File: src/rtl/deserializador_pkg.sv
// ---------------------------------------------------------------------------
// deserializador_pkg
// Definitions shared by the serial deserializer and its bit counter:
//   - des_state_t : receiver FSM states (IDLE, RECV)
//   - cnt_width() : bit-counter width for a given word width
// ---------------------------------------------------------------------------
package deserializador_pkg;

  typedef enum logic {
    IDLE = 1'b0,
    RECV = 1'b1
  } des_state_t;

  // Counter width able to index bits 0..bits-1. It is never narrower than 1 bit.
  function automatic int cnt_width(input int bits);
    if (bits > 1) begin
      return $clog2(bits);
    end else begin
      return 1;
    end
  endfunction

endpackage

File: src/rtl/deserializador_serie_contador_bits.sv
// ---------------------------------------------------------------------------
// contador_bits
// Counts the bits accepted in the current frame. It wraps to 0 after bit BITS-1.
// Ports:
//   clk, rst : clock, asynchronous active-high reset
//   clr      : frame restart. If en is also high, this bit counts as bit 0.
//   en       : a bit is accepted this cycle
//   tc       : terminal count. The next accepted bit is bit BITS-1.
// ---------------------------------------------------------------------------
module contador_bits
  import deserializador_pkg::*;
#(
  parameter int BITS = 4
) (
  input  logic clk,
  input  logic rst,
  input  logic clr,
  input  logic en,
  output logic tc
);

  localparam int CW = cnt_width(BITS);

  logic [CW-1:0] cnt_r;
  logic [CW-1:0] cnt_next_s;
  logic          tc_s;

  assign tc_s = (cnt_r == CW'(BITS - 1));
  assign tc   = tc_s;

  // Next-count selection: a restart has priority over a normal increment.
  always_comb begin
    cnt_next_s = cnt_r;
    if (clr) begin
      if (en) begin
        cnt_next_s = CW'(1);
      end else begin
        cnt_next_s = '0;
      end
    end else if (en) begin
      if (tc_s) begin
        cnt_next_s = '0;
      end else begin
        cnt_next_s = cnt_r + CW'(1);
      end
    end else begin
      cnt_next_s = cnt_r;
    end
  end

  // Counter register.
  always_ff @(posedge clk or posedge rst) begin
    if (rst) begin
      cnt_r <= '0;
    end else begin
      cnt_r <= cnt_next_s;
    end
  end

endmodule

File: src/rtl/deserializador_serie.sv
// ---------------------------------------------------------------------------
// deserializador_serie
// Rebuilds BITS-wide words from an LSB-first serial stream.
// Frames begin on start, and bits are qualified by bit_en.
// Each completed word goes into a one-word holding buffer with a valid/ready
// handshake. A sticky overrun flag records words dropped because the buffer
// was still full.
// Ports:
//   clk, rst : clock, asynchronous active-high reset
//   start    : frame start strobe. If bit_en is also high, that bit is bit 0.
//   bit_en   : sin carries a valid bit this cycle
//   sin      : serial data, LSB first
//   ready    : consumer takes dout this cycle
//   clr_ovr  : clears overrun. A new overrun in the same cycle wins.
//   dout     : assembled word (registered)
//   valid    : dout holds an unconsumed word (registered)
//   busy     : frame reception in progress (registered)
//   overrun  : sticky dropped-word flag (registered)
// ---------------------------------------------------------------------------
module deserializador_serie
  import deserializador_pkg::*;
#(
  parameter int BITS = 4
) (
  input  logic            clk,
  input  logic            rst,
  input  logic            start,
  input  logic            bit_en,
  input  logic            sin,
  input  logic            ready,
  input  logic            clr_ovr,
  output logic [BITS-1:0] dout,
  output logic            valid,
  output logic            busy,
  output logic            overrun
);

  des_state_t      state_r;
  des_state_t      state_next_s;
  logic            busy_r;
  logic            busy_next_s;
  logic [BITS-1:0] shreg_r;
  logic [BITS-1:0] word_s;
  logic [BITS-1:0] dout_r;
  logic [BITS-1:0] dout_next_s;
  logic            valid_r;
  logic            valid_next_s;
  logic            overrun_r;
  logic            overrun_next_s;
  logic            accept_s;
  logic            tc_s;
  logic            complete_s;
  logic            out_free_s;
  logic            ovr_set_s;

  // A bit counts when a frame is open or is being opened in this same cycle.
  assign accept_s   = bit_en && (start || (state_r == RECV));
  // A start always restarts the frame, so a bit taken with start is never the last bit.
  assign complete_s = accept_s && !start && tc_s;
  // The buffer can take a word if it is empty or is being emptied at this edge.
  assign out_free_s = !valid_r || ready;
  assign ovr_set_s  = complete_s && !out_free_s;
  assign word_s     = {sin, shreg_r[BITS-1:1]};

  contador_bits #(
    .BITS (BITS)
  ) u_contador_bits (
    .clk (clk),
    .rst (rst),
    .clr (start),
    .en  (accept_s),
    .tc  (tc_s)
  );

  // FSM state and busy registers.
  always_ff @(posedge clk or posedge rst) begin
    if (rst) begin
      state_r <= IDLE;
      busy_r  <= 1'b0;
    end else begin
      state_r <= state_next_s;
      busy_r  <= busy_next_s;
    end
  end

  // FSM next state. busy is precomputed so that it tracks RECV with no extra delay.
  always_comb begin
    state_next_s = state_r;
    case (state_r)
      IDLE: begin
        if (start) begin
          state_next_s = RECV;
        end else begin
          state_next_s = IDLE;
        end
      end
      RECV: begin
        if (start) begin
          state_next_s = RECV;
        end else if (complete_s) begin
          state_next_s = IDLE;
        end else begin
          state_next_s = RECV;
        end
      end
      default: state_next_s = IDLE;
    endcase
    busy_next_s = (state_next_s == RECV);
  end

  // Shift register: new bits enter at the MSB, so the first bit received ends up in bit 0.
  always_ff @(posedge clk or posedge rst) begin
    if (rst) begin
      shreg_r <= '0;
    end else if (accept_s) begin
      shreg_r <= word_s;
    end else begin
      shreg_r <= shreg_r;
    end
  end

  // Next value of the holding buffer, the handshake and the overrun flag.
  always_comb begin
    dout_next_s    = dout_r;
    valid_next_s   = valid_r;
    overrun_next_s = overrun_r;
    if (complete_s) begin
      if (out_free_s) begin
        dout_next_s  = word_s;
        valid_next_s = 1'b1;
      end else begin
        dout_next_s  = dout_r;
        valid_next_s = valid_r;
      end
    end else if (valid_r && ready) begin
      valid_next_s = 1'b0;
    end else begin
      valid_next_s = valid_r;
    end
    if (ovr_set_s) begin
      overrun_next_s = 1'b1;
    end else if (clr_ovr) begin
      overrun_next_s = 1'b0;
    end else begin
      overrun_next_s = overrun_r;
    end
  end

  // Output registers.
  always_ff @(posedge clk or posedge rst) begin
    if (rst) begin
      dout_r    <= '0;
      valid_r   <= 1'b0;
      overrun_r <= 1'b0;
    end else begin
      dout_r    <= dout_next_s;
      valid_r   <= valid_next_s;
      overrun_r <= overrun_next_s;
    end
  end

  assign dout    = dout_r;
  assign valid   = valid_r;
  assign busy    = busy_r;
  assign overrun = overrun_r;

endmodule

File: config.mk
export PLATFORM = asap7
export DESIGN_NAME = deserializador_serie
export DESIGN_NICKNAME = d
export VERILOG_FILES = /design/src/rtl/deserializador_pkg.sv /design/src/rtl/deserializador_serie_contador_bits.sv /design/src/rtl/deserializador_serie.sv
export SDC_FILE = /design/constraint.sdc
export NUM_CORES = 1
export LEC_CHECK = 0
export BUFFER_PORTS_ARGS = -buffer_cell BUFx2_ASAP7_75t_R
export CAP_MARGIN = 40
export CORE_MARGIN = 1
export CORE_UTILIZATION = 37
export CORNER = TC
export CTS_BUF_LIST = BUFx4_ASAP7_75t_R BUFx8_ASAP7_75t_R
export CTS_CLUSTER_DIAMETER = 30
export DETAILED_ROUTE_END_ITERATION = 8
export PLACE_DENSITY = 0.62
export SYNTH_ARGS = -nofsm -noshare
export SYNTH_HDL_FRONTEND = slang
export SYNTH_SLANG_ARGS = --single-unit
File: constraint.sdc
# times in ps, capacitances in fF
create_clock -name clk -period 272 [get_ports clk]
set_input_delay 40.8 -clock clk [delete_from_list [all_inputs] [get_ports clk]]
set_output_delay 40.8 -clock clk [all_outputs]
set_load 0.5 [all_outputs]
File: asap7_excerpts/config.mk
# Excerpt of asap7/config.mk
# The design's config.mk overrides what is set with ?=.
export DONT_USE_CELLS          = *x1p*_ASAP7* *xp*_ASAP7*
export DONT_USE_CELLS          += SDF* ICG*
export IO_PLACER_H             ?= M4
export IO_PLACER_V             ?= M5
export PLACE_DENSITY ?= 0.60
export MIN_ROUTING_LAYER       ?= M2
export MIN_CLK_ROUTING_LAYER   ?= M4
export MAX_ROUTING_LAYER       ?= M7
File: asap7_excerpts/tech.lef
# Excerpt of asap7/lef/asap7_tech_1x_201209.lef
LAYER M1
  TYPE ROUTING ;
  DIRECTION VERTICAL ;
  PITCH 0.036 ;
  WIDTH 0.018 ;
END M1
LAYER M2
  TYPE ROUTING ;
  DIRECTION HORIZONTAL ;
  WIDTH 0.018 ;
  PITCH 0.045 0.036 ;
END M2
LAYER M3
  TYPE ROUTING ;
  DIRECTION VERTICAL ;
  PITCH 0.036 ;
  WIDTH 0.018 ;
END M3
LAYER M4
  TYPE ROUTING ;
  DIRECTION HORIZONTAL ;
  PITCH 0.048 ;
  WIDTH 0.024 ;
END M4
LAYER M5
  TYPE ROUTING ;
  DIRECTION VERTICAL ;
  PITCH 0.048 ;
  WIDTH 0.024 ;
END M5
LAYER M6
  TYPE ROUTING ;
  DIRECTION HORIZONTAL ;
  PITCH 0.064 ;
  WIDTH 0.032 ;
END M6
LAYER M7
  TYPE ROUTING ;
  DIRECTION VERTICAL ;
  PITCH 0.064 ;
  WIDTH 0.032 ;
  TYPE ROUTING ;
  DIRECTION VERTICAL ;
END M7
# Excerpt of asap7/lef/asap7sc7p5t_28_R_1x_220121a.lef
SITE asap7sc7p5t
  CLASS CORE ;
  SIZE 0.054 BY 0.270 ;
END asap7sc7p5t
File: asap7_excerpts/setRC.tcl
# Excerpt of asap7/setRC.tcl
# Resistance in kohm and capacitance in fF, per um of wire. Final timing uses extracted values instead.
set_layer_rc -layer M2 -resistance 4.62311E-02 -capacitance 1.84542E-01
set_layer_rc -layer M3 -resistance 3.63251E-02 -capacitance 1.53955E-01
set_layer_rc -layer M4 -resistance 2.03083E-02 -capacitance 1.89434E-01
set_layer_rc -layer M5 -resistance 1.93005E-02 -capacitance 1.71593E-01
set_layer_rc -layer M6 -resistance 1.18619E-02 -capacitance 1.76146E-01
set_layer_rc -layer M7 -resistance 1.25311E-02 -capacitance 1.47030E-01
set_wire_rc -signal -resistance 3.23151E-02 -capacitance 1.73323E-01
set_wire_rc -clock -resistance 5.13971E-02 -capacitance 1.44549E-01
File: asap7_excerpts/cells.lib
/* Parts of the Liberty data used for synthesis and timing (excerpt, values as in the source). It
   holds, for a selection of cell families, the type with the most instances after synthesis of the
   first run. It also covers part of the worst setup path after layout of the first run. Some of
   that path's arcs have their delay table, in full. All files have the units and conditions of the
   first. Everything else is left out. */
/* asap7/lib/NLDM/asap7sc7p5t_AO_RVT_TT_nldm_211120.lib.gz */
library (asap7sc7p5t_AO_RVT_TT_nldm_211120) {
  delay_model : table_lookup;
  capacitive_load_unit (1,ff);
  leakage_power_unit : "1pW";
  time_unit : "1ps";
  voltage_unit : "1V";
  nom_temperature : 25;
  nom_voltage : 0.7;
  operating_conditions (PVT_0P7V_25C) {
    process : 1;
    temperature : 25;
    voltage : 0.7;
  }
  cell (AO21x1_ASAP7_75t_R) {
    area : 0.08748;
    leakage_power () {
      value : 121.333;
    }
    pin (Y) {
      direction : output;
      function : "(A1 * A2) + (B)";
    }
    pin (A1) {
      direction : input;
      capacitance : 0.556025;
      rise_capacitance : 0.556025;
      fall_capacitance : 0.547479;
    }
    pin (A2) {
      direction : input;
      capacitance : 0.57002;
      rise_capacitance : 0.57002;
      fall_capacitance : 0.56961;
    }
    pin (B) {
      direction : input;
      capacitance : 0.570737;
      rise_capacitance : 0.56451;
      fall_capacitance : 0.570737;
    }
  }
}
/* asap7/lib/NLDM/asap7sc7p5t_INVBUF_RVT_TT_nldm_220122.lib.gz */
library (asap7sc7p5t_INVBUF_RVT_TT_nldm_211120) {
  lu_table_template (delay_template_7x7_x1) {
    variable_1 : input_net_transition;
    variable_2 : total_output_net_capacitance;
  }
  cell (BUFx2_ASAP7_75t_R) {
    area : 0.0729;
    pin (Y) {
      direction : output;
      function : "A";
      timing () {
        related_pin : "A";
        timing_sense : positive_unate;
        timing_type : combinational;
        cell_rise (delay_template_7x7_x1) {
          index_1 ("5, 10, 20, 40, 80, 160, 320");
          index_2 ("1.44, 2.88, 5.76, 11.52, 23.04, 46.08, 92.16");
          values ( \
            "17.1391, 20.4947, 26.5415, 38.1179, 60.9729, 106.576, 197.685", \
            "18.9382, 22.2233, 28.3809, 39.8884, 62.7182, 108.327, 199.436", \
            "22.2077, 25.515, 31.5351, 43.0399, 65.9169, 111.526, 202.637", \
            "27.6291, 31.04, 37.1229, 48.6769, 71.4952, 117.088, 208.215", \
            "34.9755, 38.488, 44.615, 56.2311, 79.1033, 124.755, 215.846", \
            "44.65, 48.4698, 54.6971, 66.3408, 89.2373, 135.164, 226.117", \
            "56.8816, 61.3067, 67.9985, 79.7046, 102.412, 148.057, 239.265" \
          );
        }
      }
    }
    pin (A) {
      direction : input;
      capacitance : 0.534279;
      rise_capacitance : 0.534279;
      fall_capacitance : 0.53423;
    }
  }
  cell (INVx1_ASAP7_75t_R) {
    area : 0.04374;
    leakage_power () {
      value : 51.1588;
    }
    pin (Y) {
      direction : output;
      function : "!A";
    }
    pin (A) {
      direction : input;
      capacitance : 0.619928;
      rise_capacitance : 0.619928;
      fall_capacitance : 0.619647;
    }
  }
  cell (INVx2_ASAP7_75t_R) {
    area : 0.05832;
    pin (Y) {
      direction : output;
      function : "!A";
      timing () {
        related_pin : "A";
        timing_sense : negative_unate;
        timing_type : combinational;
        cell_rise (delay_template_7x7_x1) {
          index_1 ("5, 10, 20, 40, 80, 160, 320");
          index_2 ("1.44, 2.88, 5.76, 11.52, 23.04, 46.08, 92.16");
          values ( \
            "6.49347, 9.41474, 15.2047, 26.5584, 49.3146, 94.8683, 185.85", \
            "8.27935, 11.1874, 16.9408, 28.3718, 51.0889, 96.5722, 187.521", \
            "11.0707, 14.8192, 20.7805, 32.1129, 54.7735, 100.292, 191.147", \
            "14.8689, 20.0835, 27.8112, 39.6002, 62.1793, 107.58, 198.812", \
            "20.0249, 27.2426, 38.1003, 53.869, 77.4781, 122.866, 213.88", \
            "27.0267, 36.9854, 52.263, 74.0819, 105.708, 153.744, 243.782", \
            "36.7686, 50.5268, 71.2707, 101.886, 145.512, 209.626, 305.512" \
          );
        }
      }
    }
    pin (A) {
      direction : input;
      capacitance : 1.19281;
      rise_capacitance : 1.19281;
      fall_capacitance : 1.19161;
    }
  }
}
/* asap7/lib/NLDM/asap7sc7p5t_OA_RVT_TT_nldm_211120.lib.gz */
library (asap7sc7p5t_OA_RVT_TT_nldm_211120) {
  cell (OA21x2_ASAP7_75t_R) {
    area : 0.10206;
    leakage_power () {
      value : 177.822;
    }
    pin (Y) {
      direction : output;
      function : "(A1 * B) + (A2 * B)";
    }
    pin (A1) {
      direction : input;
      capacitance : 0.554684;
      rise_capacitance : 0.547145;
      fall_capacitance : 0.554684;
    }
    pin (A2) {
      direction : input;
      capacitance : 0.584891;
      rise_capacitance : 0.583924;
      fall_capacitance : 0.584891;
    }
    pin (B) {
      direction : input;
      capacitance : 0.572654;
      rise_capacitance : 0.572654;
      fall_capacitance : 0.565111;
    }
  }
}
/* asap7/lib/NLDM/asap7sc7p5t_SEQ_RVT_TT_nldm_220123.lib */
library (asap7sc7p5t_SEQ_RVT_TT_nldm_220123) {
  lu_table_template (delay_template_7x7) {
    variable_1 : input_net_transition;
    variable_2 : total_output_net_capacitance;
  }
  cell (DFFASRHQNx1_ASAP7_75t_R) {
    area : 0.37908;
    leakage_power () {
      value : 288.555;
    }
    pin (QN) {
      direction : output;
      function : "IQN";
      timing () {
        related_pin : "CLK";
        timing_sense : non_unate;
        timing_type : rising_edge;
        cell_fall (delay_template_7x7) {
          index_1 ("5, 10, 20, 40, 80, 160, 320");
          index_2 ("0.72, 1.44, 2.88, 5.76, 11.52, 23.04, 46.08");
          values ( \
            "52.3163, 58.133, 67.2161, 80.6453, 102.26, 141.037, 216.121", \
            "54.0278, 59.8579, 68.9454, 82.3745, 103.994, 142.767, 217.848", \
            "57.3852, 63.2169, 72.3062, 85.7377, 107.359, 146.133, 221.215", \
            "63.0432, 68.8819, 77.9739, 91.4094, 113.046, 151.79, 226.828", \
            "71.2421, 77.1001, 86.1947, 99.6339, 121.274, 160.028, 235.072", \
            "82.509, 88.3227, 97.4044, 110.844, 132.466, 171.227, 246.26", \
            "97.6352, 103.419, 112.47, 125.896, 147.549, 186.348, 261.403" \
          );
        }
      }
    }
    pin (CLK) {
      direction : input;
      capacitance : 0.462899;
      rise_capacitance : 0.462899;
      fall_capacitance : 0.461096;
    }
    pin (D) {
      direction : input;
      capacitance : 0.561679;
      rise_capacitance : 0.561679;
      fall_capacitance : 0.558755;
    }
    pin (RESETN) {
      direction : input;
      capacitance : 0.73979;
      rise_capacitance : 0.73979;
      fall_capacitance : 0.737324;
    }
    pin (SETN) {
      direction : input;
      capacitance : 1.07945;
      rise_capacitance : 1.07724;
      fall_capacitance : 1.07945;
    }
    ff (IQN,IQNN) {
      clear : "!SETN";
      clocked_on : "CLK";
      next_state : "!D";
      preset : "!RESETN";
    }
  }
}
/* asap7/lib/NLDM/asap7sc7p5t_SIMPLE_RVT_TT_nldm_211120.lib.gz */
library (asap7sc7p5t_SIMPLE_RVT_TT_nldm_211120) {
  cell (NAND2x1_ASAP7_75t_R) {
    area : 0.08748;
    leakage_power () {
      value : 91.2355;
    }
    pin (Y) {
      direction : output;
      function : "(!A) + (!B)";
    }
    pin (A) {
      direction : input;
      capacitance : 0.990183;
      rise_capacitance : 0.990183;
      fall_capacitance : 0.953971;
    }
    pin (B) {
      direction : input;
      capacitance : 0.990331;
      rise_capacitance : 0.988843;
      fall_capacitance : 0.990331;
    }
  }
}
# == Cells and area after synthesis of the first run, for the excerpt's cell types ==
# synth_cells_by_type
cell,count,area_um2
DFFASRHQNx1,12,4.549
INVx1,11,0.481
OA21x2,7,0.714
NAND2x1,4,0.350
AO21x1,3,0.262
INVx2,1,0.058
other types (13),15,1.677
all cells,53,8.092

# == Cell delays on the worst setup path of the routed design of the first run ==
# Extracted parasitics: loads include the wires, and delays are computed at the effective capacitance, not at the whole load.
# layout_launch
kind,register to output
launch_clk_at_ps,48.2
# layout_arcs
cell,pins,edges,input_wire_delay_ps,input_slew_ps,load_fF,cell_delay_ps
DFFASRHQNx1,CLK to QN,rise to fall,0.0,16.7,1.94,65.2
INVx2,A to Y,fall to rise,0.1,31.9,3.19,18.6
BUFx2,A to Y,rise to rise,0.2,22.1,0.68,21.0
# layout_path_end
arrival_ps,153.4
required_ps,231.2
setup_slack_ps,77.8

==> results of run 1 <==
==> through the flow <==
step                      area, um^2  power [mW]
after floorplan                 8.57       0.102
after CTS                       11.0       0.166
after global placement          10.4       0.116
after detailed placement        10.4       0.117
after global routing            11.0       0.171
final                           11.0       0.165
==> layer usage <==
layer / up-vias / part of all wire / track usage
M1: 207 / - / -
M2: 280 / 0.34 / 0.0709
M3: 24 / 0.49 / 0.0892
M4: 16 / 0.062 / 0.0175
M5: 0 / 0.10 / 0.0378
M6: 0 / 0 / 0
M7: - / 0 / 0
==> final timing paths <==
path / start / end / slack [ps] / cells past startpoint
max: busy / busy / 78 / 2
min: rst / dout[0] / 12 / 2
max reg2reg: u_contador_bits.cnt_r[0] / dout[2] / 78 / 4
min reg2reg: dout[0] / dout[0] / 57 / 1
max in group asynchronous: rst / shreg_r[2] / 239 / 2
min in group clk: start / u_contador_bits.cnt_r[1] / 14 / 2
==> flip-flops by register name (all words and copies together) (netlist names) <==
signal and cells:
u_contador_bits.cnt_r 2, dout 4, valid 1, busy 1, shreg_r 3, overrun 1
==> area by class of cell <==
| class | instances | area (um^2) |
|---|---|---|
| clock buffers | 4 | 0.481 |
| fillers | 122 | 10.3 |
| inverters | 12 | 0.539 |
| multi-input cells | 27 | 2.87 |
| flip-flops and latches | 12 | 4.55 |
| well taps | 34 | 0.991 |
| tie cells | 12 | 0.525 |
| repair buffers | 14 | 1.02 |
==> cell usage in the layout, fill, tap and decap left out, types with 2 or more instances in the layout <==
cell type / count
AO21x1: 3
BUFx2: 14
BUFx4: 3
DFFASRHQNx1: 12
INVx1: 11
NAND2x1: 4
OA21x2: 7
OR3x1: 2
TIEHIx1: 12
XNOR2x2: 2
==> report_power, final <==
group | internal, mW | switching (mW)
sequential | 0.0622 | 0.00602
clock | 0.0320 | 0.0178
combinational | 0.0278 | 0.0194
==> cells by family (layout without fill, tap and decap cells) <==
logic type / Yosys count / after routing / synth area share
AO/OA/AOI/OAI: 13 / 13 / 0.168
buffers and inverters: 13 / 30 / 0.0775
flip-flops: 12 / 12 / 0.562
AND/OR/NAND/NOR: 12 / 12 / 0.148
XOR/XNOR: 2 / 2 / 0.0396
other: 1 / 12 / 0.00541
==> results.md, run 1 <==
* Post-Place Cells at 110
* GRT Overall Usage at 0.0435
* Dpl hpwl at 101 um
* GPL Wtd Cong at 0.463
* Setup violations, final at 0
* Detailed Routing Iterations Pass 1 at 4
* Synthesized area at slightly above 8 um^2
* Slowest Stage Delay on Critical Path at 65 ps
* Postcts setup bufs at 0
* Cells along the critical path: INVx2, BUFx2
* Post-DRT Antenna Nets at 0
* Core area at 21.3 um^2
* Reg clk slew, reported paths at 17 ps
* M3 routed WL at 64 um
* Post-synthesis cell type count at 19
* Initial Util at 0.380
* Worst setup SP type: flip-flop
* Outcome: complete, no violations
* Final setup margin at 77.8 ps
* M4 WL post-DR at 8 um
* Ys flop type: DFFASRHQNx1
* Vias after detailed routing at between 500 and 600
* N_diodes at 0
* Area growth syn-to-layout at 35.7%
* CP required at 231 ps
* Vias in the first global route at 574
* Final cell count without fillers at 115
* Synth Instances at 53
* Crit Path Max Fanout at 4
* Die area at 44.6 um^2
* Share of cells above drive strength 1 at 0.395
* Post-CTS Hold Buffers at 1
* Clock root buffer master: BUFx4
* P_leak at 6.96 nW
* Yosys warnings at 1
* Bufs and invs on worst path at 2
* Ports at 14
* Period utilisation layout at 0.714
* Drt total wl at approximately 130 um
* Resize count post-CTS at 0
* Clock Tree Buf Depth at 2
* Most common cell in the netlist: DFFASRHQNx1
* TritonCTS clock tree: done
* Pin count of the biggest net entering global routing at 13
* Worst Setup End Kind: output pin
* Top cells by count, synth: DFFASRHQNx1, INVx1, OA21x2, NAND2x1, AO21x1
* Sequential share of the synthesized area at 0.562
* H-Tree Depth at 1
* Die Y-Extent at 6.68 um
* Row cnt at 17
* Core Util, Final at 0.515
* Clk_skew at 1.77 ps
* Crit path arrival time at ~150 ps
* Vias per cell at 4.58
* Slew HR at 0.696
* RSZ-0062 raised after global routing: no
* Max Freq at between 5 and 6 GHz
* Final Max Tran Viols at 0
* Worst skew pair latency at between 40 and 50 ps
* # DRC at 0
* Final hold violations at 0
* Area contributors post-synth: DFFASRHQNx1, OA21x2, INVx1, NAND2x1, XNOR2x2
* Routed len/inst at 1.13 um
* Crit-path slowest cell: DFFASRHQNx1
* Setup TNS at 0 ps
* Delay-heaviest family, CP: flip-flops
* Top cell type's share of synthesized area at 0.562
* Initial DRC count at 5
* # clock sinks at 12
* Gr ovfl total at 0
* Maximum Capacitance Violations at 0
* Max rail drop VDD at between 0.004 and 0.005 V
* Critical path class: reg -> out
* Power density cells at ~15000 mW/mm^2
* Post-synth top area cell: DFFASRHQNx1
* HP Class: in -> async
* Die Span X at roughly 6.7 um
* Worst slew pin tran at 97.4 ps
* Final hold slack at 12.0 ps
* Fin nets at 89
* Global-route wire length before repair at 230 um
* CTS Buf Count at 3
* Synthesized flop and latch total at 12
* Pre-CTS setup slack at between 80 and 90 ps
* IO Port Bufs at 13
* Wl on M2 at between 40 and 50 um
* Mean post-synth cell area at 0.153 um^2
* Synth async-reset ratio at 1.00
* Tmin final at a little under 200 ps
Power figures use the tool's default switching activity.
==> inputs of run 2 (changes only) <==
==> constraint.sdc (replaced) <==
# times in ps, capacitances in fF
create_clock -name clk -period 190 [get_ports clk]
set_input_delay 28.5 -clock clk [delete_from_list [all_inputs] [get_ports clk]]
set_output_delay 28.5 -clock clk [all_outputs]
set_load 0.5 [all_outputs]
==> results.md, run 2 (synthesis results as in run 1) <==
* # DRC at 0 (unchanged)
* Area growth syn-to-layout at 39.5%
* Worst Setup End Kind: output pin
* CTS Buf Count at 3 (unchanged)
* Slew HR at 0.687 (-0.00832)
* RSZ-0062 raised after global routing: yes
* Max rail drop VDD at 0.00659 V (+38%)
* Final setup margin at -1.66 ps (-79.5 ps)
* Vias after detailed routing at 558 (+5.9%)
* Max Freq at ~5.2 GHz
* GPL Wtd Cong at 0.473 (+2.2%)
* Share of cells above drive strength 1 at 0.417 (+0.0216)
* Vias in the first global route at 523 (-8.9%)
* M4 WL post-DR at 8 um (unchanged)
* Failing checks: setup timing
* GRT Overall Usage at 0.0444 (+0.000858)
* HP Class: in -> async
* Fin nets at 93 (+4.5%)
* Die Span X at 6.68 um (unchanged)
* Clock power frac at 0.233 (-0.068)
* Post-Layout Inst Area at 11.3 um^2 (+2.8%)
* Detailed Routing Iterations Pass 1 at 2 (-2)
* Max reg flops at 4 (unchanged)
* # clock sinks at 12 (unchanged)
* Period utilisation layout at 1.01
* Net Sw Power at 0.0606 mW (+41%)
* Worst setup SP type: flip-flop
* Critical path class: reg -> out
* Initial Util at 0.380 (unchanged)
* IO Port Bufs at 13 (unchanged)
* Initial DRC count at 5 (unchanged)
* CP required at 162 ps (-70 ps)
* Dpl hpwl at 112 um (+10%)
* Cells along the critical path: INVx2, BUFx6f, BUFx6f
* DR top layer: M5
* Delay-heaviest family, CP: flip-flops
* Power density cells at 19600 mW/mm^2 (+31%)
* Die area at 44.6 um^2 (unchanged)
* Commonest non-fill, non-tap cell in the layout: BUFx2
* Global-route wire length before repair at 230 um (unchanged)
* Placed inst area at 10.8 um^2 (+3.9%)
* Worst skew pair latency at 48 ps (about the same)
* Reg clk slew, reported paths at 16 ps (about the same)
* Wl on M2 at 49 um (+11%)
* Most used cell, CP: BUFx6f
* Slowest Stage Delay on Critical Path at 66 ps (about the same)
* H-Tree Depth at 1 (unchanged)
* TritonCTS clock tree: done
* Clock root buffer master: BUFx4
* Final Max Tran Viols at 0 (unchanged)
* Routed len/inst at 1.20 um (+6.5%)
* N_diodes at 0 (unchanged)
* Die Y-Extent at 6.68 um (unchanged)
* Drt total wl at 142 um (+9.2%)
* Tmin final at 192 ps
* Row cnt at 17 (unchanged)
* Clk_skew at 1.55 ps (-0.220 ps)
* Clock Tree Buf Depth at 2 (unchanged)
* Sequential share of power at 0.441 (+0.028)
* Post-DRT Antenna Nets at 0 (unchanged)
* Outcome: finished, violations left
* Gr ovfl total at 0 (unchanged)
* M3 routed WL at 73 um (+14%)
* Bufs and invs on worst path at 3 (+1)
* Crit-path slowest cell: DFFASRHQNx1
* Worst slew pin tran at 100 ps (+2.66 ps)
* Final hold slack at 1.77 ps (-10.3 ps)
* Crit Path Max Fanout at 3 (-1)
* Pin count of the biggest net entering global routing at 13 (unchanged)
* Int Power at 0.161 mW (+32%)
* P_leak at 7.75 nW (+11%)
* Crit path arrival time at 163 ps (+10 ps)
* Combinational share of power at 0.327 (+0.041)
* Core area at 21.3 um^2 (unchanged)
* Vias per cell at 4.73 (+3.2%)
* Ports at 14 (unchanged)
* Final hold violations at 0 (unchanged)
* Setup violations, final at 2 (+2)
* Switching Share at 0.273 (+0.0124)
* Maximum Capacitance Violations at 0 (unchanged)
* Most frequent cells in the layout: BUFx2, DFFASRHQNx1, TIEHIx1
## run 2: changes by cell type in the layout (fill, tap and decap cells not counted)
cell,previous run,this run
BUFx3,0,3
BUFx6f,0,2
BUFx2,14,13
BUFx8,1,0
## run 2: layout make-up
cell class	instances	area, um^2
tie	12	0.525
sequential	12	4.55
inverter	12	0.539
fill	122	10.0
tap	34	0.991
clock buffer	3	0.306
timing repair buffer	18	1.50
multi-input combinational	27	2.87
## run 2: worst paths after layout
kind | endpoint | cells after the start | slack (ps) | from
min in group clk | overrun | 3 | 3 | clr_ovr
max | busy | 3 | -2 | busy
max in group asynchronous | dout[2] | 2 | 168 | rst
max reg2reg | dout[3] | 4 | -0.4 | u_contador_bits.cnt_r[0]
min reg2reg | dout[0] | 1 | 58 | dout[0]
min | overrun | 2 | 2 | rst
## run 2: metrics by stage
stage | instances | setup TNS [ps] | total power, mW | utilization | worst slack [ps]
after floorplan | 64 | 0 | 0.146 | - | 4.98
after global placement | 114 | 0 | 0.171 | 0.508 | 3.04
after detailed placement | 114 | 0 | 0.172 | 0.508 | 0.519
after CTS | 118 | -2.48 | 0.224 | 0.529 | -1.65
after global routing | 118 | -18.5 | 0.230 | 0.529 | -6.40
final | 118 | -2.09 | 0.222 | 0.529 | -1.66
## run 2: power groups by stage
| stage | Clock, mW | Combinational [mW] | Sequential [mW] |
|---|---|---|---|
| finish | 0.0516 | 0.0725 | 0.0977 |
| global route | 0.0547 | 0.0769 | 0.0987 |
| CTS | 0.0524 | 0.0737 | 0.0980 |
| detailed placement | 0 | 0.0724 | 0.0996 |
| global placement | 0 | 0.0717 | 0.0990 |
| floorplan | 0 | 0.0474 | 0.0987 |
## run 2: what timing repair did
item / CTS / global route
endpoints found under the hold margin: 1 / 0
setup endpoints to repair: 4 / 4
hold buffers: 1 / 0
setup buffers: 0 / 0
pin swaps: 1 / 0
gates resized for setup: 2 / 0
## run 2: per-layer routing
metal  vias up  global-route usage
M1         214                   -
M5           0              0.0318
M2         302              0.0842
M3          27              0.0862
M6           0                   0
M4          15              0.0175
M7           -                   0
==> inputs of run 3 (changes only) <==
--- a/config.mk
+++ b/config.mk
@@ -8,12 +8,12 @@
 export BUFFER_PORTS_ARGS = -buffer_cell BUFx2_ASAP7_75t_R
 export CAP_MARGIN = 40
 export CORE_MARGIN = 1
-export CORE_UTILIZATION = 37
+export CORE_UTILIZATION = 49
 export CORNER = TC
 export CTS_BUF_LIST = BUFx4_ASAP7_75t_R BUFx8_ASAP7_75t_R
-export CTS_CLUSTER_DIAMETER = 30
+export CTS_CLUSTER_DIAMETER = 25
 export DETAILED_ROUTE_END_ITERATION = 8
-export PLACE_DENSITY = 0.62
+export PLACE_DENSITY = 0.8
 export SYNTH_ARGS = -nofsm -noshare
 export SYNTH_HDL_FRONTEND = slang
 export SYNTH_SLANG_ARGS = --single-unit
==> constraint.sdc (replaced) <==
# times in ps, capacitances in fF
create_clock -name clk -period 167 [get_ports clk]
set_input_delay 25.05 -clock clk [delete_from_list [all_inputs] [get_ports clk]]
set_output_delay 25.05 -clock clk [all_outputs]
set_load 0.5 [all_outputs]
==> results.md, run 3 (synthesis results as in run 1) <==
* Max rail drop VDD at 0.00892 V (+35%)
* Detailed Routing Iterations Pass 1 at 3 (+1)
* Worst Hold End: dout[3]
* Most frequent cells in the layout: BUFx3, DFFASRHQNx1, TIEHIx1
* Post-DRT Antenna Nets at 0 (unchanged)
* Worst skew pair latency at 47 ps (about the same)
* Wl on M2 at 48 um (-2.0%)
* Core Util, Final at 0.824 (+0.295)
* P_leak at 10.2 nW (+32%)
* Failing checks: setup timing
* Setup TNS at -391 ps (-389 ps)
* Gr ovfl total at 0 (unchanged)
* RSZ-0062 raised after global routing: yes
* Drt total wl at 175 um (+23%)
* Final Max Tran Viols at 0 (unchanged)
* Row cnt at 14 (-3)
* Global-route wire length before repair at 269 um (+17%)
* N_diodes at 0 (unchanged)
* Crit path arrival time at 239 ps (+76 ps)
* H-Tree Depth at 1 (unchanged)
* Reg clk slew, reported paths at 15 ps (about the same)
* Clock Tree Buf Depth at 2 (unchanged)
* Tmin final at 208 ps
* DR top layer: M5
* Sequential cell area at 4.55 um^2 (unchanged)
* Fillers at 54 (-56%)
* Core area at 15.1 um^2 (-29%)
* # clock sinks at 12 (unchanged)
* Dpl hpwl at 118 um (+5.4%)
* Power density cells at 23300 mW/mm^2 (+19%)
* Crit Reg-Reg Endpoint: dout[2]
* Max Freq at 4.80 GHz
* Period utilisation layout at 1.25
* Area growth syn-to-layout at 53.9%
* Die area at 36.8 um^2 (-18%)
* Clock root buffer master: BUFx4
* Slew HR at 0.686 (-0.00158)
* M4 WL post-DR at 13 um (+63%)
* TritonCTS clock tree: done
* Max reg flops at 4 (unchanged)
* Worst setup SP type: flip-flop
* Hold Path Depth at 2
* Initial Util at 0.536 (+0.156)
* Commonest non-fill, non-tap cell in the layout: BUFx3
* # DRC at 0 (unchanged)
* Worst slew pin tran at 101 ps (+0.505 ps)
* Crit Path Max Fanout at 5 (+2)
* M3 routed WL at 104 um (+42%)
* Die Span X at 6.06 um (-9.2%)
* Clk_skew at 1.52 ps (-0.0303 ps)
* Hold path startpoint: sin
* Setup violations, final at 13 (+11)
* Vias after detailed routing at 595 (+6.6%)
* Pin count of the biggest net entering global routing at 13 (unchanged)
* GRT Overall Usage at 0.0619 (+0.0175)
* Final hold violations at 0 (unchanged)
* CP required at 198 ps (+36 ps)
* GPL Wtd Cong at 0.481 (+1.5%)
* Fin nets at 107 (+15%)
* Outcome: finished, violations left
* Ports at 14 (unchanged)
* Maximum Capacitance Violations at 0 (unchanged)
* Worst Setup End Kind: flip-flop
* Initial DRC count at 5 (unchanged)
* CTS Buf Count at 3 (unchanged)
* Die Y-Extent at 6.06 um (-9.2%)
* Vias per cell at 4.72 (-0.14%)
* Critical path class: reg -> reg
* R2R Path Start: busy
* Routed len/inst at 1.39 um (+15%)
* Multi-input logic area at 2.87 um^2 (unchanged)
* Final setup margin at -41.4 ps (-39.7 ps)
* Vias in the first global route at 638 (+22%)
* IO Port Bufs at 13 (unchanged)
* Share of cells above drive strength 1 at 0.500 (+0.0833)
* Reg2reg path depth at 5 (+1)
* HP Class: in -> reg
* Register-to-register setup slack at -41 ps (-41 ps)
[run 3: changes by cell type in the layout (fill, tap and decap cells not counted), sizes merged]
cell | before | now
BUF | 21 | 35
[run 3: how the worst max path moves through the flow]
stage                        startpoint      end  slack [ps]  cells past startpoint
6_report                           busy  dout[2]         -41                      5
3_5_place_dp   u_contador_bits.cnt_r[0]  dout[1]         -22                      4
2_1_floorplan  u_contador_bits.cnt_r[0]  dout[3]         -17                      4
4_1_cts                            busy     busy         -35                      4
3_3_place_gp   u_contador_bits.cnt_r[0]  dout[3]         -18                      4
5_1_grt                            busy  dout[2]         -46                      5
[run 3: metrics by stage]
stage | cell area (um^2) | std cells | setup slack, ps | power, mW | hold WS [ps]
finish | 12.5 | 126 | -41.4 | 0.290 | 2.16
floorplan | 8.57 | 64 | -16.9 | 0.166 | 19.8
global route | 12.5 | 126 | -46.0 | 0.301 | 1.41
detailed placement | 10.9 | 111 | -21.7 | 0.199 | 36.7
CTS | 11.8 | 121 | -35.2 | 0.262 | 2.46
global placement | 10.9 | 111 | -17.8 | 0.195 | 36.5
[run 3: area by class of cell]
| type | count | share of cell area |
|---|---|---|
| timing repair buffer | 32 | 0.228 |
| tap | 28 | 0.0656 |
| sequential | 12 | 0.365 |
| clock buffer | 3 | 0.0246 |
| tie | 12 | 0.0422 |
| inverter | 12 | 0.0433 |
| multi-input combinational | 27 | 0.231 |
[run 3: layer usage]
metal / vias up / global-route usage
M7: - / 0
M6: 0 / 0
M5: 0 / 0.0294
M4: 12 / 0.0263
M3: 27 / 0.141
M2: 314 / 0.105
M1: 242 / -
[run 3: what timing repair did]
item,CTS,global route
pin swaps,2,2
setup buffers,4,5
endpoints found under the setup margin,15,19
cloned,0,0
endpoints found under the hold margin,13,0
hold buffers,3,0
resized for setup,1,9
[run 3: report_power, final]
part           switching, mW  leakage (nW)  total, mW  internal, mW
Sequential           0.00988          2.14      0.111         0.101
Combinational         0.0438          7.71      0.121        0.0776
Clock                 0.0248         0.358     0.0571        0.0323
[run 3: worst max-delay path, stage by stage (launching register included)]
cell and delay [ps]:
DFFASRHQNx1 68, INVx2 17, BUFx3 19, AND4x2 43, AO21x1 23, OA21x2 22
